==> src/rtl/wb_mailbox.sv <==
// -----------------------------------------------------------------------------
// wb_mailbox
//
// Wishbone-classic slave that a CPU under test uses to report its result and to
// stream console text out to the test harness.
//
// Register window (16 bytes at BASE_ADDR):
//   0x0 STATUS  W: report result (byte 0).  R: {20'b0, overflow, empty, done, pass, exit_code}
//   0x4 CONSOLE W: push byte 0 into the console FIFO.  R: 0
//   0x8 LEVEL   R: number of bytes queued in the console FIFO
//   0xC CYCLES  R: free-running cycle count (only with WB_MAILBOX_CYCLE_CNT_EN), else 0
//
// Optional feature macro: WB_MAILBOX_CYCLE_CNT_EN adds a 32-bit cycle counter
// that freezes once done is set.
//
// Ports:
//   clk, rst_n                 clock, asynchronous active-low reset
//   wb_cyc_i, wb_stb_i, wb_we_i, wb_adr_i, wb_dat_i, wb_sel_i   Wishbone inputs
//   wb_dat_o, wb_ack_o         Wishbone read data and acknowledge (registered)
//   done, pass, exit_code      test result
//   char_valid, char_data, char_ready   console drain port (valid/ready)
// -----------------------------------------------------------------------------
module wb_mailbox #(
    parameter logic [31:0] BASE_ADDR  = 32'h0000_1000,
    parameter int          FIFO_DEPTH = 16
) (
    input  logic        clk,
    input  logic        rst_n,
    input  logic        wb_cyc_i,
    input  logic        wb_stb_i,
    input  logic        wb_we_i,
    input  logic [31:0] wb_adr_i,
    input  logic [31:0] wb_dat_i,
    input  logic [3:0]  wb_sel_i,
    output logic [31:0] wb_dat_o,
    output logic        wb_ack_o,
    output logic        done,
    output logic        pass,
    output logic [7:0]  exit_code,
    output logic        char_valid,
    output logic [7:0]  char_data,
    input  logic        char_ready
);

    localparam int PW = (FIFO_DEPTH > 1) ? $clog2(FIFO_DEPTH) : 1;
    localparam int CW = PW + 1;
    localparam logic [PW-1:0] PTR_ONE   = PW'(1);
    localparam logic [CW-1:0] CNT_ONE   = CW'(1);
    localparam logic [CW-1:0] CNT_DEPTH = CW'(FIFO_DEPTH);

    // Bus-side state: the request is latched at the request edge and committed
    // at the end of the ack cycle, but only if the master still holds cyc.
    logic          armed_r;
    logic          ack_r;
    logic [31:0]   dat_r;
    logic          we_r;
    logic          sel0_r;
    logic [1:0]    off_r;
    logic [7:0]    wdat_r;

    logic          done_r;
    logic          pass_r;
    logic [7:0]    exit_r;
    logic          ovf_r;

    logic [7:0]    mem_r [FIFO_DEPTH];
    logic [PW-1:0] wr_ptr_r;
    logic [PW-1:0] rd_ptr_r;
    logic [CW-1:0] count_r;

    logic          req_s;
    logic          commit_s;
    logic          status_wr_s;
    logic          push_s;
    logic          pop_s;
    logic          full_s;
    logic          empty_s;
    logic          push_ok_s;
    logic          ovf_set_s;
    logic [31:0]   rdata_s;
    logic [31:0]   cyc_cnt_s;
    logic          unused_s;

    // armed_r blocks an access still held across reset release from being
    // acked: a new request is only taken after the bus has been seen idle.
    assign req_s = wb_cyc_i & wb_stb_i & armed_r & ~ack_r &
                   (wb_adr_i[31:4] == BASE_ADDR[31:4]);

    assign commit_s    = ack_r & wb_cyc_i & we_r & sel0_r;
    assign status_wr_s = commit_s & (off_r == 2'd0) & ~done_r;
    assign push_s      = commit_s & (off_r == 2'd1);

    assign empty_s   = (count_r == {CW{1'b0}});
    assign full_s    = (count_r == CNT_DEPTH);
    assign pop_s     = ~empty_s & char_ready;
    assign push_ok_s = push_s & (~full_s | pop_s);
    assign ovf_set_s = push_s & full_s & ~pop_s;

    // Valid/data come only from registered FIFO state, so a push shows up on
    // char_valid one cycle later.
    assign char_valid = ~empty_s;
    assign char_data  = empty_s ? 8'h00 : mem_r[rd_ptr_r];

    assign wb_ack_o  = ack_r;
    assign wb_dat_o  = dat_r;
    assign done      = done_r;
    assign pass      = pass_r;
    assign exit_code = exit_r;

    assign unused_s = ^{wb_adr_i[1:0], wb_sel_i[3:1], wb_dat_i[31:8]};

`ifdef WB_MAILBOX_CYCLE_CNT_EN
    logic [31:0] cyc_cnt_r;

    // Free-running cycle counter, frozen once the result has been reported.
    always_ff @(posedge clk or negedge rst_n) begin
        if (!rst_n) begin
            cyc_cnt_r <= 32'd0;
        end else if (!done_r) begin
            cyc_cnt_r <= cyc_cnt_r + 32'd1;
        end else begin
            cyc_cnt_r <= cyc_cnt_r;
        end
    end

    assign cyc_cnt_s = cyc_cnt_r;
`else
    assign cyc_cnt_s = 32'h0000_0000;
`endif

    // Register read multiplexer, selected by the live word offset.
    always_comb begin
        rdata_s = 32'h0000_0000;
        case (wb_adr_i[3:2])
            2'd0:    rdata_s = {20'h0_0000, ovf_r, empty_s, done_r, pass_r, exit_r};
            2'd1:    rdata_s = 32'h0000_0000;
            2'd2:    rdata_s = {{(32 - CW){1'b0}}, count_r};
            2'd3:    rdata_s = cyc_cnt_s;
            default: rdata_s = 32'h0000_0000;
        endcase
    end

    // Bus handshake, result registers and FIFO bookkeeping.
    always_ff @(posedge clk or negedge rst_n) begin
        if (!rst_n) begin
            armed_r  <= 1'b0;
            ack_r    <= 1'b0;
            dat_r    <= 32'h0000_0000;
            we_r     <= 1'b0;
            sel0_r   <= 1'b0;
            off_r    <= 2'd0;
            wdat_r   <= 8'h00;
            done_r   <= 1'b0;
            pass_r   <= 1'b0;
            exit_r   <= 8'h00;
            ovf_r    <= 1'b0;
            wr_ptr_r <= {PW{1'b0}};
            rd_ptr_r <= {PW{1'b0}};
            count_r  <= {CW{1'b0}};
        end else begin
            if (!(wb_cyc_i && wb_stb_i)) begin
                armed_r <= 1'b1;
            end
            ack_r <= req_s;
            dat_r <= (req_s && !wb_we_i) ? rdata_s : 32'h0000_0000;
            if (req_s) begin
                we_r   <= wb_we_i;
                sel0_r <= wb_sel_i[0];
                off_r  <= wb_adr_i[3:2];
                wdat_r <= wb_dat_i[7:0];
            end
            if (status_wr_s) begin
                done_r <= 1'b1;
                pass_r <= (wdat_r == 8'h01);
                exit_r <= wdat_r;
            end
            if (ovf_set_s) begin
                ovf_r <= 1'b1;
            end
            if (push_ok_s) begin
                wr_ptr_r <= wr_ptr_r + PTR_ONE;
            end
            if (pop_s) begin
                rd_ptr_r <= rd_ptr_r + PTR_ONE;
            end
            case ({push_ok_s, pop_s})
                2'b10:   count_r <= count_r + CNT_ONE;
                2'b01:   count_r <= count_r - CNT_ONE;
                default: count_r <= count_r;
            endcase
        end
    end

    // FIFO storage; contents are don't-care until written, so no reset.
    always_ff @(posedge clk) begin
        if (push_ok_s) begin
            mem_r[wr_ptr_r] <= wdat_r;
        end
    end

endmodule

==> config.mk <==
export PLATFORM = asap7
export DESIGN_NAME = wb_mailbox
export DESIGN_NICKNAME = d
export VERILOG_FILES = /design/src/rtl/wb_mailbox.sv
export SDC_FILE = /design/constraint.sdc
export NUM_CORES = 1
export LEC_CHECK = 0
export ABC_AREA = 1
export ABC_CLOCK_PERIOD_IN_PS = 360
export BUFFER_PORTS_ARGS = -buffer_cell BUFx4_ASAP7_75t_R
export CAP_MARGIN = 0
export CELL_PAD_IN_SITES_DETAIL_PLACEMENT = 1
export CELL_PAD_IN_SITES_GLOBAL_PLACEMENT = 1
export CORE_UTILIZATION = 35
export CORNER = BC
export CTS_CLUSTER_SIZE = 10
export DETAILED_ROUTE_END_ITERATION = 8
export PLACE_DENSITY = 0.73
export SLEW_MARGIN = 25
export SYNTH_ARGS = -nofsm -noshare
export SYNTH_HDL_FRONTEND = slang
export SYNTH_SLANG_ARGS = --single-unit
==> constraint.sdc <==
# times in ps, capacitances in fF
create_clock -name clk -period 360 [get_ports clk]
set_input_delay 72 -clock clk [delete_from_list [all_inputs] [get_ports clk]]
set_output_delay 72 -clock clk [all_outputs]
set_load 0.5 [all_outputs]
# Word level (Yosys, flattened, before mapping)
# Memory sizes are Yosys's and may differ from the RTL's.
# Index checks and enable logic that the tools add are counted.
[word_totals]
ff_bits = 70
latch_bits = 0
ram_bits = 128
mem_bits_ro = 0
inputBits = 74
output_inout_bits = 52
word_cells = 62
mem_count = 1
[mem_list]
columns = ["name", "depth", "word_bits", "rd", "rd_clocked_by_memory_dff", "wr", "line_no", "source"]
rows = [
  ["mem_r", 16, 8, 1, 0, 1, "66", "logic [7:0] mem_r [FIFO_DEPTH];"],
]
[classes]
n_addsub = 4
n_mul = 0
n_div = 0
magnitude_cmp = 0
n_eq_ne = 9
n_shift = 0
n_mux = 6
bitwise_logic = 20
reduce_logical = 8
[ops]
columns = ["op", "n"]
rows = [
  ["one-hot mux 32 bit (3 select lines)", 1],
  ["two-way mux 32 bit", 1],
  ["equality test 28 x 9 -> 1 bit (second input constant)", 1],
  ["bitwise AND 1 bit", 14],
  ["one-hot mux 5 bit (2 select lines)", 1],
  ["adder 4 x 1 -> 4 bit (second input constant)", 2],
  ["equality test 8 x 1 -> 1 bit (second input constant)", 1],
  ["two-way mux 8 bit", 1],
  ["equality test 2 x 1 -> 1 bit (second input constant)", 3],
  ["equality test 2 bit (second input constant)", 3],
  ["adder 5 x 1 -> 5 bit (second input constant)", 1],
  ["equality test 5 bit (second input constant)", 1],
  ["zero test 5 bit", 1],
  ["inverter 1 bit", 5],
  ["subtractor 5 x 1 -> 5 bit (second input constant)", 1],
  ["zero test 2 bit", 2],
  ["logical AND 1 bit", 2],
  ["two-way mux 1 bit", 2],
  ["nonzero test 2 bit", 1],
  ["OR reduction 2 bit", 1],
  ["zero test 1 bit", 1],
  ["bitwise OR 1 bit", 1],
]

# Logic depth before layout (Yosys ltp)
# Gate-level depths: netlist of the first run.
[depth]
word_depth = 7
mapped_depth = 12
depth_no_buf = 12

# Worst setup path before layout of the first run
# Ideal clock, no wire load.
[synth_path]
kind = "register to register"
start = "register count_r[3]"
end = "register count_r[3]"
setup_ps = 15.4
arrival_ps = 268.7
required_ps = 344.6
setup_slack_ps = 75.9
stages_incl_launch_ff = 13
n_path_buf = 0
period_less_slack_ps = 284.1
cell_sequence = "DFFASRHQNx1 -> NAND2x1 -> NOR2x1 -> AOI21x1 -> NAND2x1 -> INVx1 -> FAx1 -> INVx1 -> FAx1 -> XOR2x2 -> AND2x2 -> AO21x1 -> OAI21x1"
[synth_via]
elab_chain_cells = 7
elab_cells_between_ends = 13
cone_classes = "2 x add/sub; 3 x eq/ne; 1 x mux; 5 x bitwise; 2 x reduce/logical"
[synth_lines]
columns = ["item", "line_no", "source"]
rows = [
  ["start: declaration", "69", "logic [CW-1:0] count_r;"],
  ["start signal: assignment", "159", "count_r <= {CW{1'b0}};"],
  ["start signal: assignment", "187", "2'b10: count_r <= count_r + CNT_ONE;"],
  ["start signal: assignment", "188", "2'b01: count_r <= count_r - CNT_ONE;"],
  ["zero test 5 bit", "93", "assign empty_s = (count_r == {CW{1'b0}});"],
  ["inverter 1 bit", "95", "assign pop_s = ~empty_s & char_ready;"],
  ["bitwise AND 1 bit", "95", ""],
  ["bitwise OR 1 bit", "96", "assign push_ok_s = push_s & (~full_s | pop_s);"],
  ["bitwise AND 1 bit", "96", ""],
  ["equality test 2 x 1 -> 1 bit or equality test 2 bit (tied branches)", "186", "case ({push_ok_s, pop_s})"],
  ["one-hot mux 5 bit (2 select lines) or nonzero test 2 bit (tied branches)", "-", ""],
]
# Parallel ways exist; a longest one is shown, timed or not.
# A chain may end at the register's enable or synchronous reset.

# Worst setup path after layout of the first run
[layout_path]
start = "register rd_ptr_r[0]"
end = "output char_data[5]"
[layout_via]
elab_chain_cells = 2
[layout_lines]
columns = ["item", "line_no", "source"]
rows = [
  ["start: declaration", "68", "logic [PW-1:0] rd_ptr_r;"],
  ["start signal: assignment", "158", "rd_ptr_r <= {PW{1'b0}};"],
  ["start signal: assignment", "184", "rd_ptr_r <= rd_ptr_r + PTR_ONE;"],
  ["memory (16 x 8 bit)", "-", ""],
  ["two-way mux 8 bit", "102", "assign char_data = empty_s ? 8'h00 : mem_r[rd_ptr_r];"],
  ["end: declaration", "41", "output logic [7:0] char_data,"],
]
# No other way between the ends.

==> results of run 1 <==
==> cell type report <==
type                       count  area (um^2)
clock buffer                  20        4.112
clock inverter                11        1.604
fill                        2515        259.1
inverter                     159        7.188
multi-input combinational    716        78.86
sequential                   178        56.28
tap                          152        4.432
tie                           70        3.062
timing repair buffer         108        10.85
==> placed cells by master (no fill, tap or decap), types with 2 or more instances in the layout <==
master and instances:
INVx1 149, TIELOx1 20, NOR2x2 8, AOI21x1 75
NOR3x1 34, INVx2 6, AND2x2 17, NAND2x2 5
DFFHQNx1 128, BUFx6f 5, TIEHIx1 50, AND4x1 2
BUFx10 16, OAI21x1 137, FAx1 2, BUFx3 27
NAND2x1 165, INVx5 2, AND3x1 9, NAND3x1 64
BUFx4 77, INVx6 5, NOR2x1 87, INVx4 2
XOR2x2 9, INVx3 4, AO21x1 57, DFFASRHQNx1 50
OA21x2 41, NAND3x2 3
==> critical path: cells and delay by family, from the launching register on <==
family          cells  cell delay [ps]
flops               1               51
simple gates        1               28
buf+inv             2               57
compound gates      4               53
==> timing repair <==
item / in CTS / in global routing
gates resized for setup: 0 / 1
hold buffers: 0 / 0
setup endpoints to repair: 0 / 7
==> power by group <==
part           total, mW  internal [mW]  switching [mW]
Sequential         0.744          0.715          0.0284
Combinational      0.791          0.329           0.461
Clock              0.671          0.346           0.325
==> cell families after synthesis <==
group | Yosys count | share of synthesized area (%)
flip-flops | 178 | 37.28
AND/OR/NAND/NOR | 395 | 28.56
adder cells (fa/ha/maj) | 2 | 0.2704
other | 2 | 0.05794
buffers and inverters | 258 | 10.43
AO/OA/AOI/OAI | 310 | 22.45
XOR/XNOR | 9 | 0.9561
==> flip-flops by register name, indices dropped and copies added, names as in the netlist, 2 cells and up <==
name and count:
wr_ptr_r 4, exit_code 8, off_r 2, mem_r 128
wdat_r 8, rd_ptr_r 4, count_r 5, wb_dat_o 12
==> metal layers <==
layer  part of all wire (%)  up-vias  track usage [%]
M7                        0        -                0
M6                        0        0                0
M5                      1.5        0            1.187
M4                      6.2       45            2.226
M3                       51      324            16.54
M2                       41     5574            18.06
M1                        -     3754                -
==> per-stage QoR <==
stage | util, % | cell area [um^2] | setup slack [ps] | hold WS (ps) | total power [mW]
detailed placement | 37.76 | 160.7 | 50.68 | 35.52 | 1.562
CTS | 39.10 | 166.4 | 3.111 | 21.09 | 2.219
finish | 39.10 | 166.4 | 0.5284 | 20.66 | 2.205
global placement | 37.76 | 160.7 | 51.89 | 35.05 | 1.556
floorplan | - | 154.0 | 75.85 | 34.07 | 1.401
global route | 39.10 | 166.4 | 0.4408 | 18.97 | 2.273
==> worst paths after layout <==
path | startpoint | end | slack (ps) | cells after the start
max | rd_ptr_r[0] | char_data[5] | 0.5 | 7
min | rst_n | exit_code[2] | 21 | 1
max reg2reg | count_r[3] | count_r[3] | 55 | 12
min reg2reg | mem_r[1][3] | mem_r[1][3] | 35 | 1
max in group asynchronous | rst_n | rd_ptr_r[0] | 308 | 1
min in group clk | wb_dat_i[0] | wdat_r[0] | 25 | 2
==> impl_results.md, run 1 <==
- # nets final: ~1,300
- M3 wire len: 1655 um
- Top cell type's share of synthesized area: 24.72%
- 1st-pass router iterations: 4
- Residual DRC count: 0
- Via count normalized by instance count: slightly below 7
- Register bit count reported by yosys: between 150 and 200
- Maximum VDD drop: roughly 6200 uV
- Data required time of the worst path: approximately 290 ps
- Unrepaired setup endpoints after global routing: false
- Latest clock arrival within the worst-skew pair: 64 ps
- Summed instance area of the synthesized netlist: 151.0 um^2
- Number of antenna-violating nets in the routed design: 0
- Cell-by-cell listing of the critical path: BUFx6f > NAND2x1 > AO21x1 > AOI21x1 > OAI21x1 > AOI21x1 > BUFx4
- Total wirelength of the detailed-routed design: between 3000 and 4000 um
- Critical path endpoint category: output port
- Relative slew slack: between 50% and 60%
- CP Launch Type: flip-flop
- M4 wirelength from detailed routing: ~200 um
- Via count of the first global-routing pass: 9,388
- Most common cell in the synthesized netlist: NAND2x1
- IO Port Bufs: 76
- Cells taking the most area after synthesis: DFFHQNx1 (25%), DFFASRHQNx1 (13%), OAI21x1 (11%)
- Number of pins exceeding their max-slew limit in the final report: 0
- Result of the run: finished clean
- Syn Inst Count: ~1,200
- Maximum achievable frequency: ~2.8 GHz
- Class of the worst hold path: input port to asynchronous set/reset pin
- Final setup fails: 0
- Number of design-rule violations left by the first detailed-router iteration: approximately 180
- Clock transition at the registers of the reported paths: ~14 ps
- Standard-cell rows: between 70 and 80
- Height of the chip: around 23 um
- Average routed wire per standard cell: around 2.3 um
- Maximum root-to-sink buffer count: 2
- Pin count of the biggest net entering global routing: 66
- Core box area: ~430 um^2
- Synthesis-to-finish area growth: 10.21%
- Maximum level of the CTS H-tree: 4
- CTS tree: done
- Global-route usage over all layers: 7.845%
- Leakage power figure: a little over 100 nW
- Fin cells: roughly 1,400
- Antenna Cells: 0
- Setup repair bufs after CTS: 0
- Shortest clock period the worst path allows after layout: ~360 ps
- Total I/O pin count: ~130
- Remaining global-route overflow: 0
- Maximum single-stage delay on the critical path: 51 ps
- Part of the cycle the worst path needs: ~100%
- Placed Cells: around 1,400
- Yosys Warn Count: 1
- Die Span X: between 20 and 25 um
- Number of distinct library cells after synthesis: 30
- Detailed-placement wirelength estimate: 2313 um
- Areal power density over the cells: ~13,000 nW/um^2
- Max Clock Skew: between 4 and 5 ps
- Setup_tns: 0 ps
- Top cell by count, worst path: AOI21x1
- Worst setup path class: flip-flop to output port
- Ys async rst share: between 20% and 30%
- Clock tree sinks: around 180
- Crit path DAT: 287 ps
- Ranking of synthesized cells by instance count: NAND2x1 (165), INVx1 (150), OAI21x1 (137), DFFHQNx1 (128), NOR2x1 (87)
- Most used flip-flop cell after synthesis: DFFHQNx1
- Final Wtd Congestion: around 0.55
- Sequential-to-total area share from yosys stat: 37.28%
- Number of clock buffers inserted by TritonCTS: 17
- Fraction of final layout cells sized beyond drive strength 1: 18.38%
- Wire length of the first global-routing pass: approximately 5100 um
- Highest fanout seen on the critical path: 65
- Hold violation total from the final report: 0
- Effective utilization at floorplan: between 30% and 40%
- Synthesized area per cell: 0.1308 um^2
- Number of max-cap violations: 0
- Yosys top cell by area: DFFHQNx1
- Worst Tran Pin Value: approximately 140 ps
- Clock Tree Root: BUFx4
- M2 layer wirelength in the final routing: 1335 um
- Critical-path top delay cell: DFFASRHQNx1
- Number of vias in the routed layout: a little under 10,000
- Die area: between 500 and 600 um^2
Power figures use the tool's default switching activity.
==> run 2, diff against run 1 <==
- ABC_CLOCK_PERIOD_IN_PS: 360 -> 460
- CAP_MARGIN: 0 -> 20
- TNS_END_PERCENT: default -> 50
- clock period: 360 -> 460 ps (I/O delays scaled with it)
==> run 2 against run 1 <==
  * Combinational power decreased by 24%
  * Largest power group is now clock
  * Clock-buffer cell count increased by 7
  * Worst setup slack improved by 57 ps
  * Global-route usage decreased by 0.12 points
  * Highest routed layer unchanged
  * Via count decreased by 2.1%
==> impl_results.md, run 2 (synthesis gave the netlist of run 1 again) <==
- Number of pins exceeding their max-slew limit in the final report: 0
- M3 Usage GRT: between 15 and 20%
- Antenna Cells: 0
- Effective utilization at floorplan: a little over a third
- Latest clock arrival within the worst-skew pair: about 65 ps
- Fraction of final layout cells sized beyond drive strength 1: around 17%
- Synthesis-to-finish area growth: 9.522%
- Setup_tns: 0 ps
- Number of hold buffers added after CTS: 0
- Most used cells in the layout excluding fill and tap cells: NAND2x1 (165), INVx1 (149), OAI21x1 (137)
- Worst setup path class: flip-flop to output port
- Average routed wire per standard cell: ~2.3 um
- Relative slew slack: a little under two fifths
- Highest fanout seen on the critical path: 33
- Maximum single-stage delay on the critical path: 55 ps
- Commonest non-fill, non-tap cell in the layout: NAND2x1
- Via count normalized by instance count: roughly 6.8
- Layer with the highest usage: M2
- Number of antenna-violating nets in the routed design: 0
- Final Wtd Congestion: approximately 0.54
- Worst Tran Pin Value: around 200 ps
- Shortest clock period the worst path allows after layout: roughly 400 ps
- CP Launch Type: flip-flop
- Critical path endpoint category: output port
- 1st-pass router iterations: 3
- Die area: 518.4 um^2
- Power, Total: about 1.8 mW
- Data required time of the worst path: between 300 and 400 ps
- Total I/O pin count: 126
- CP top delay family: buffers and inverters
- Wire length of the first global-routing pass: 4961 um
- Clock tree sinks: around 180
- Area of all placed cells without fillers: 165.4 um^2
- Pin count of the biggest net entering global routing: 66
- Count of cells resized by post-cts repair: 0
- RR Endpoint: count_r[3]
- Max reg flops: ~130
- Die Span X: 22.77 um
- Hold violation total from the final report: 0
- Clock transition at the registers of the reported paths: roughly 16 ps
- Number of max-cap violations: 0
- End point of the critical path: char_data[5]
- Cell Area, Placed: between 150 and 200 um^2
- Top cell by count, worst path: AOI21x1
- Register with the most flip-flops: mem_r
- Critical-path top delay cell: INVx2
- Core box area: 425.5 um^2
- Maximum root-to-sink buffer count: 2
- Crit. path cell count: 8
- # nets final: around 1,300
- Residual DRC count: 0
- CTS tree: done
- Origin of the critical flop-to-flop path: count_r[3]
- Clock Tree Root: BUFx4
- Launching element of the worst setup path: rd_ptr_r[0]
- Unrepaired setup endpoints after global routing: false
- Final setup fails: 0
- Buffers plus inverters on the worst setup path: 3
- Areal power density over the cells: 11,040 nW/um^2
- Depth of the worst register-to-register path: 12
- Number of design-rule violations left by the first detailed-router iteration: 121
- Leakage power figure: 99.45 nW
- Total wirelength of the detailed-routed design: 3174 um
- Slack of the worst reg-to-reg path: between 100 and 150 ps
- GR Util M2: ~18%
- Class of the worst hold path: flip-flop to flip-flop
- Setup repair bufs after CTS: 0
- IO Port Bufs: 76
- Standard-cell rows: 76
- Cell-by-cell listing of the critical path: INVx2 > BUFx6f > NAND2x1 > AO21x1 > AOI21x1 > OAI21x1 > AOI21x1 > BUFx4
- Number of clock buffers inserted by TritonCTS: 17
- M4 usage in global routing: around 2.5%
- Count of filler cells inserted in the layout: roughly 2,500
- Detailed-placement wirelength estimate: 2157 um
- Via count of the first global-routing pass: a little over 9,000
- Result of the run: finished clean
- Crit path DAT: slightly above 300 ps
- Max Clock Skew: roughly 5.4 ps
- Part of the cycle the worst path needs: between 80% and 90%
- Global-route usage over all layers: 7.723%
- Height of the chip: between 20 and 25 um
- Maximum achievable frequency: roughly 2.5 GHz
- Maximum level of the CTS H-tree: 4
- Number of vias in the routed layout: between 9,000 and 10,000
- Remaining global-route overflow: 0
- Maximum VDD drop: approximately 3600 uV
==> run 2: changes by cell type in the layout (fill, tap and decap cells not counted), sizes merged <==
| cell | before | now |
|---|---|---|
| BUF | 128 | 113 |
| INV | 168 | 164 |
| CKINVDC | 2 | 0 |
==> run 2: worst min-delay path by stage <==
stage / end / slack (ps) / cells past startpoint / from
2_1_floorplan: mem_r[1][0] / 34 / 1 / mem_r[1][0]
3_3_place_gp: mem_r[1][1] / 35 / 1 / mem_r[1][1]
3_5_place_dp: mem_r[1][6] / 35 / 1 / mem_r[1][6]
4_1_cts: mem_r[1][1] / 36 / 1 / mem_r[1][1]
5_1_grt: mem_r[1][7] / 37 / 1 / mem_r[1][7]
6_report: mem_r[1][4] / 35 / 1 / mem_r[1][4]
==> run 2: power breakdown <==
part / switching, mW / internal (mW)
Combinational: 0.352 / 0.251
Clock: 0.234 / 0.405
Sequential: 0.0236 / 0.560
==> run 2: area by class of cell <==
class / count / area [um^2] / share of cell area [%]
Clock buffer: 27 / 6.430 / 3.889
Clock inverter: 5 / 0.3645 / 0.2204
Inverter: 159 / 7.173 / 4.338
Multi-Input combinational cell: 716 / 78.86 / 47.69
Sequential cell: 178 / 56.28 / 34.04
Tap cell: 152 / 4.432 / 2.681
Tie cell: 70 / 3.062 / 1.852
Timing Repair Buffer: 86 / 8.748 / 5.291
==> run 2: per-stage QoR <==
| stage | std cells | setup WS [ps] | hold WS, ps | util (%) |
|---|---|---|---|---|
| 5_1_grt | 1393 | 45.95 | 36.91 | 38.86 |
| 4_1_cts | 1393 | 61.19 | 35.77 | 38.86 |
| 2_1_floorplan | 1222 | 164.0 | 34.07 | - |
| 3_3_place_gp | 1361 | 127.0 | 35.05 | 37.26 |
| 3_5_place_dp | 1361 | 127.1 | 35.36 | 37.26 |
| 6_report | 1393 | 57.58 | 35.42 | 38.86 |
==> run 2: routing by layer <==
layer | vias up | wire length (um)
M4 | 48 | 199
M1 | 3711 | -
M6 | 0 | 0
M3 | 289 | 1605
M7 | - | 0
M2 | 5450 | 1324
M5 | 0 | 45
==> run 3, diff against run 2 <==
- GPL_TIMING_DRIVEN: default -> 0
- TNS_END_PERCENT: 50 -> 5
==> run 3 against run 2 <==
  * Combinational power rose by 6.3%
  * Non-clock buffer count rose by 89
  * Worst hold slack improved by 0.24 ps
  * Die area did not move
  * Clock skew barely moved
  * Wire length rose by 8.9%
  * Sequential share of layout area fell by 1.4 points
==> impl_results.md, run 3 (synthesis gave the netlist of run 1 again) <==
- Count of cells resized by post-cts repair: 0
- Leakage power figure: between 100 and 150 nW
- Number of design-rule violations left by the first detailed-router iteration: approximately 110
- Detailed-placement wirelength estimate: around 2600 um
- Total I/O pin count: 126
- M4 wirelength from detailed routing: ~240 um
- Unrepaired setup endpoints after global routing: false
- Synthesis-to-finish area growth: 14.19%
- Power, Total: 1.815 mW
- Relative slew slack: a little under three quarters
- Final setup fails: 0
- Highest fanout seen on the critical path: 10
- Number of antenna-violating nets in the routed design: 0
- Count of filler cells inserted in the layout: between 2,000 and 3,000
- M2 layer wirelength in the final routing: about 1500 um
- Area of combinational cells with multiple inputs: between 70 and 80 um^2
- Number of max-cap violations: 0
- Remaining global-route overflow: 0
- Area of all placed cells without fillers: between 150 and 200 um^2
- Wire length of the first global-routing pass: between 5000 and 6000 um
- Clock transition at the registers of the reported paths: 13 ps
- Clock tree sinks: 178
- Commonest non-fill, non-tap cell in the layout: NAND2x1
- Most used cells in the layout excluding fill and tap cells: NAND2x1 (165), INVx1 (150), OAI21x1 (137)
- M3 wire len: approximately 1700 um
- Crit path DAT: 288 ps
- Worst setup path class: flip-flop to output port
- CP Launch Type: flip-flop
- Setup repair bufs after CTS: 0
- Data required time of the worst path: between 300 and 400 ps
- Result of the run: finished clean
- Part of the cycle the worst path needs: ~83%
- Setup_tns: 0 ps
- Residual DRC count: 0
- IO Port Bufs: 76
- Core Util, Final: 40.52%
- Max Clock Skew: 5.386 ps
- Number of pins exceeding their max-slew limit in the final report: 0
- Worst slack on hold paths: 35.66 ps
- Hold violation total from the final report: 0
- Number of hold buffers added after CTS: 0
- Maximum achievable frequency: approximately 2.6 GHz
- Cell Area, Placed: ~170 um^2
- Core box area: between 400 and 500 um^2
- Via count of the first global-routing pass: approximately 9,400
- Average routed wire per standard cell: 2.331 um
- Total wirelength of the detailed-routed design: about 3500 um
- Global-route usage over all layers: under 10%
- Number of vias in the routed layout: approximately 10,000
- Shortest clock period the worst path allows after layout: 379.9 ps
- Class of the worst hold path: flip-flop to flip-flop
- Die Span X: 22.77 um
- Standard-cell rows: 76
- Height of the chip: between 20 and 25 um
- Final Wtd Congestion: around 0.57
- Via count normalized by instance count: just under 7
- Antenna Cells: 0
- # nets final: ~1,400
- Maximum root-to-sink buffer count: 2
- CTS tree: done
- Effective utilization at floorplan: 35.48%
- Pin count of the biggest net entering global routing: 51
- Die area: 518.4 um^2
- Max reg flops: 128
- Latest clock arrival within the worst-skew pair: 66 ps
- Sequential cell area: roughly 56 um^2
- Areal power density over the cells: 10,530 nW/um^2
- Maximum VDD drop: roughly 3300 uV
- Register with the most flip-flops: mem_r
- Critical path endpoint category: output port
- Clock Tree Root: BUFx4
- Fraction of final layout cells sized beyond drive strength 1: about 22%
- Worst Tran Pin Value: 92.68 ps
- Number of clock buffers inserted by TritonCTS: 17
- 1st-pass router iterations: 4
- Maximum level of the CTS H-tree: 4
run 3: cell count changes in the layout (fill, tap and decap cells not counted), sizes merged:
cell  before  now
BUF      113  200
INV      164  166
run 3: critical path: stages (launching register included):
cell,delay [ps]
DFFASRHQNx1,45
BUFx2,30
BUFx2,31
BUFx2,34
OAI21x1,19
AOI21x1,10
OAI21x1,15
AOI21x1,12
BUFx4,21
run 3: per-layer routing:
layer | vias up | share of wire [%] | GRT usage [%]
M6 | 0 | 0 | 0
M3 | 389 | 50 | 17.00
M4 | 57 | 6.8 | 2.309
M1 | 3888 | - | -
M5 | 0 | 1.6 | 1.234
M2 | 5644 | 42 | 19.74
M7 | - | 0 | 0
run 3: path summary, 6_finish.rpt:
check,startpoint,end,slack [ps],cells past startpoint
worst max register to register,count_r[3],count_r[3],150,12
worst max-delay path,rd_ptr_r[0],char_data[1],80,8
worst min register to register,mem_r[1][0],mem_r[1][0],36,1
max in group asynchronous,rst_n,wdat_r[1],389,1
worst min-delay path,mem_r[1][0],mem_r[1][0],36,1
min in group asynchronous,rst_n,wb_dat_o[0],40,1
run 3: final cells by class:
| class | instances | share of cell area [%] |
|---|---|---|
| timing repair buffer | 76 | 4.499 |
| buffer | 99 | 4.981 |
| tap | 152 | 2.571 |
| multi-input combinational | 716 | 45.75 |
| sequential | 178 | 32.65 |
| inverter | 159 | 4.153 |
| tie | 70 | 1.776 |
| clock buffer | 25 | 3.231 |
| clock inverter | 7 | 0.3975 |
run 3: power breakdown:
part | switching (mW) | internal (mW) | leakage, nW
clock network | 0.242 | 0.355 | 5.93
registers | 0.0165 | 0.560 | 25.4
logic | 0.377 | 0.265 | 77.3
total | 0.635 | 1.18 | 109
run 3: stage by stage:
stage                     setup slack, ps  cells
final                               80.12   1482
after global routing                67.38   1482
after CTS                           80.72   1482
after detailed placement            127.6   1450
after global placement              129.4   1450
after floorplan                     164.0   1222
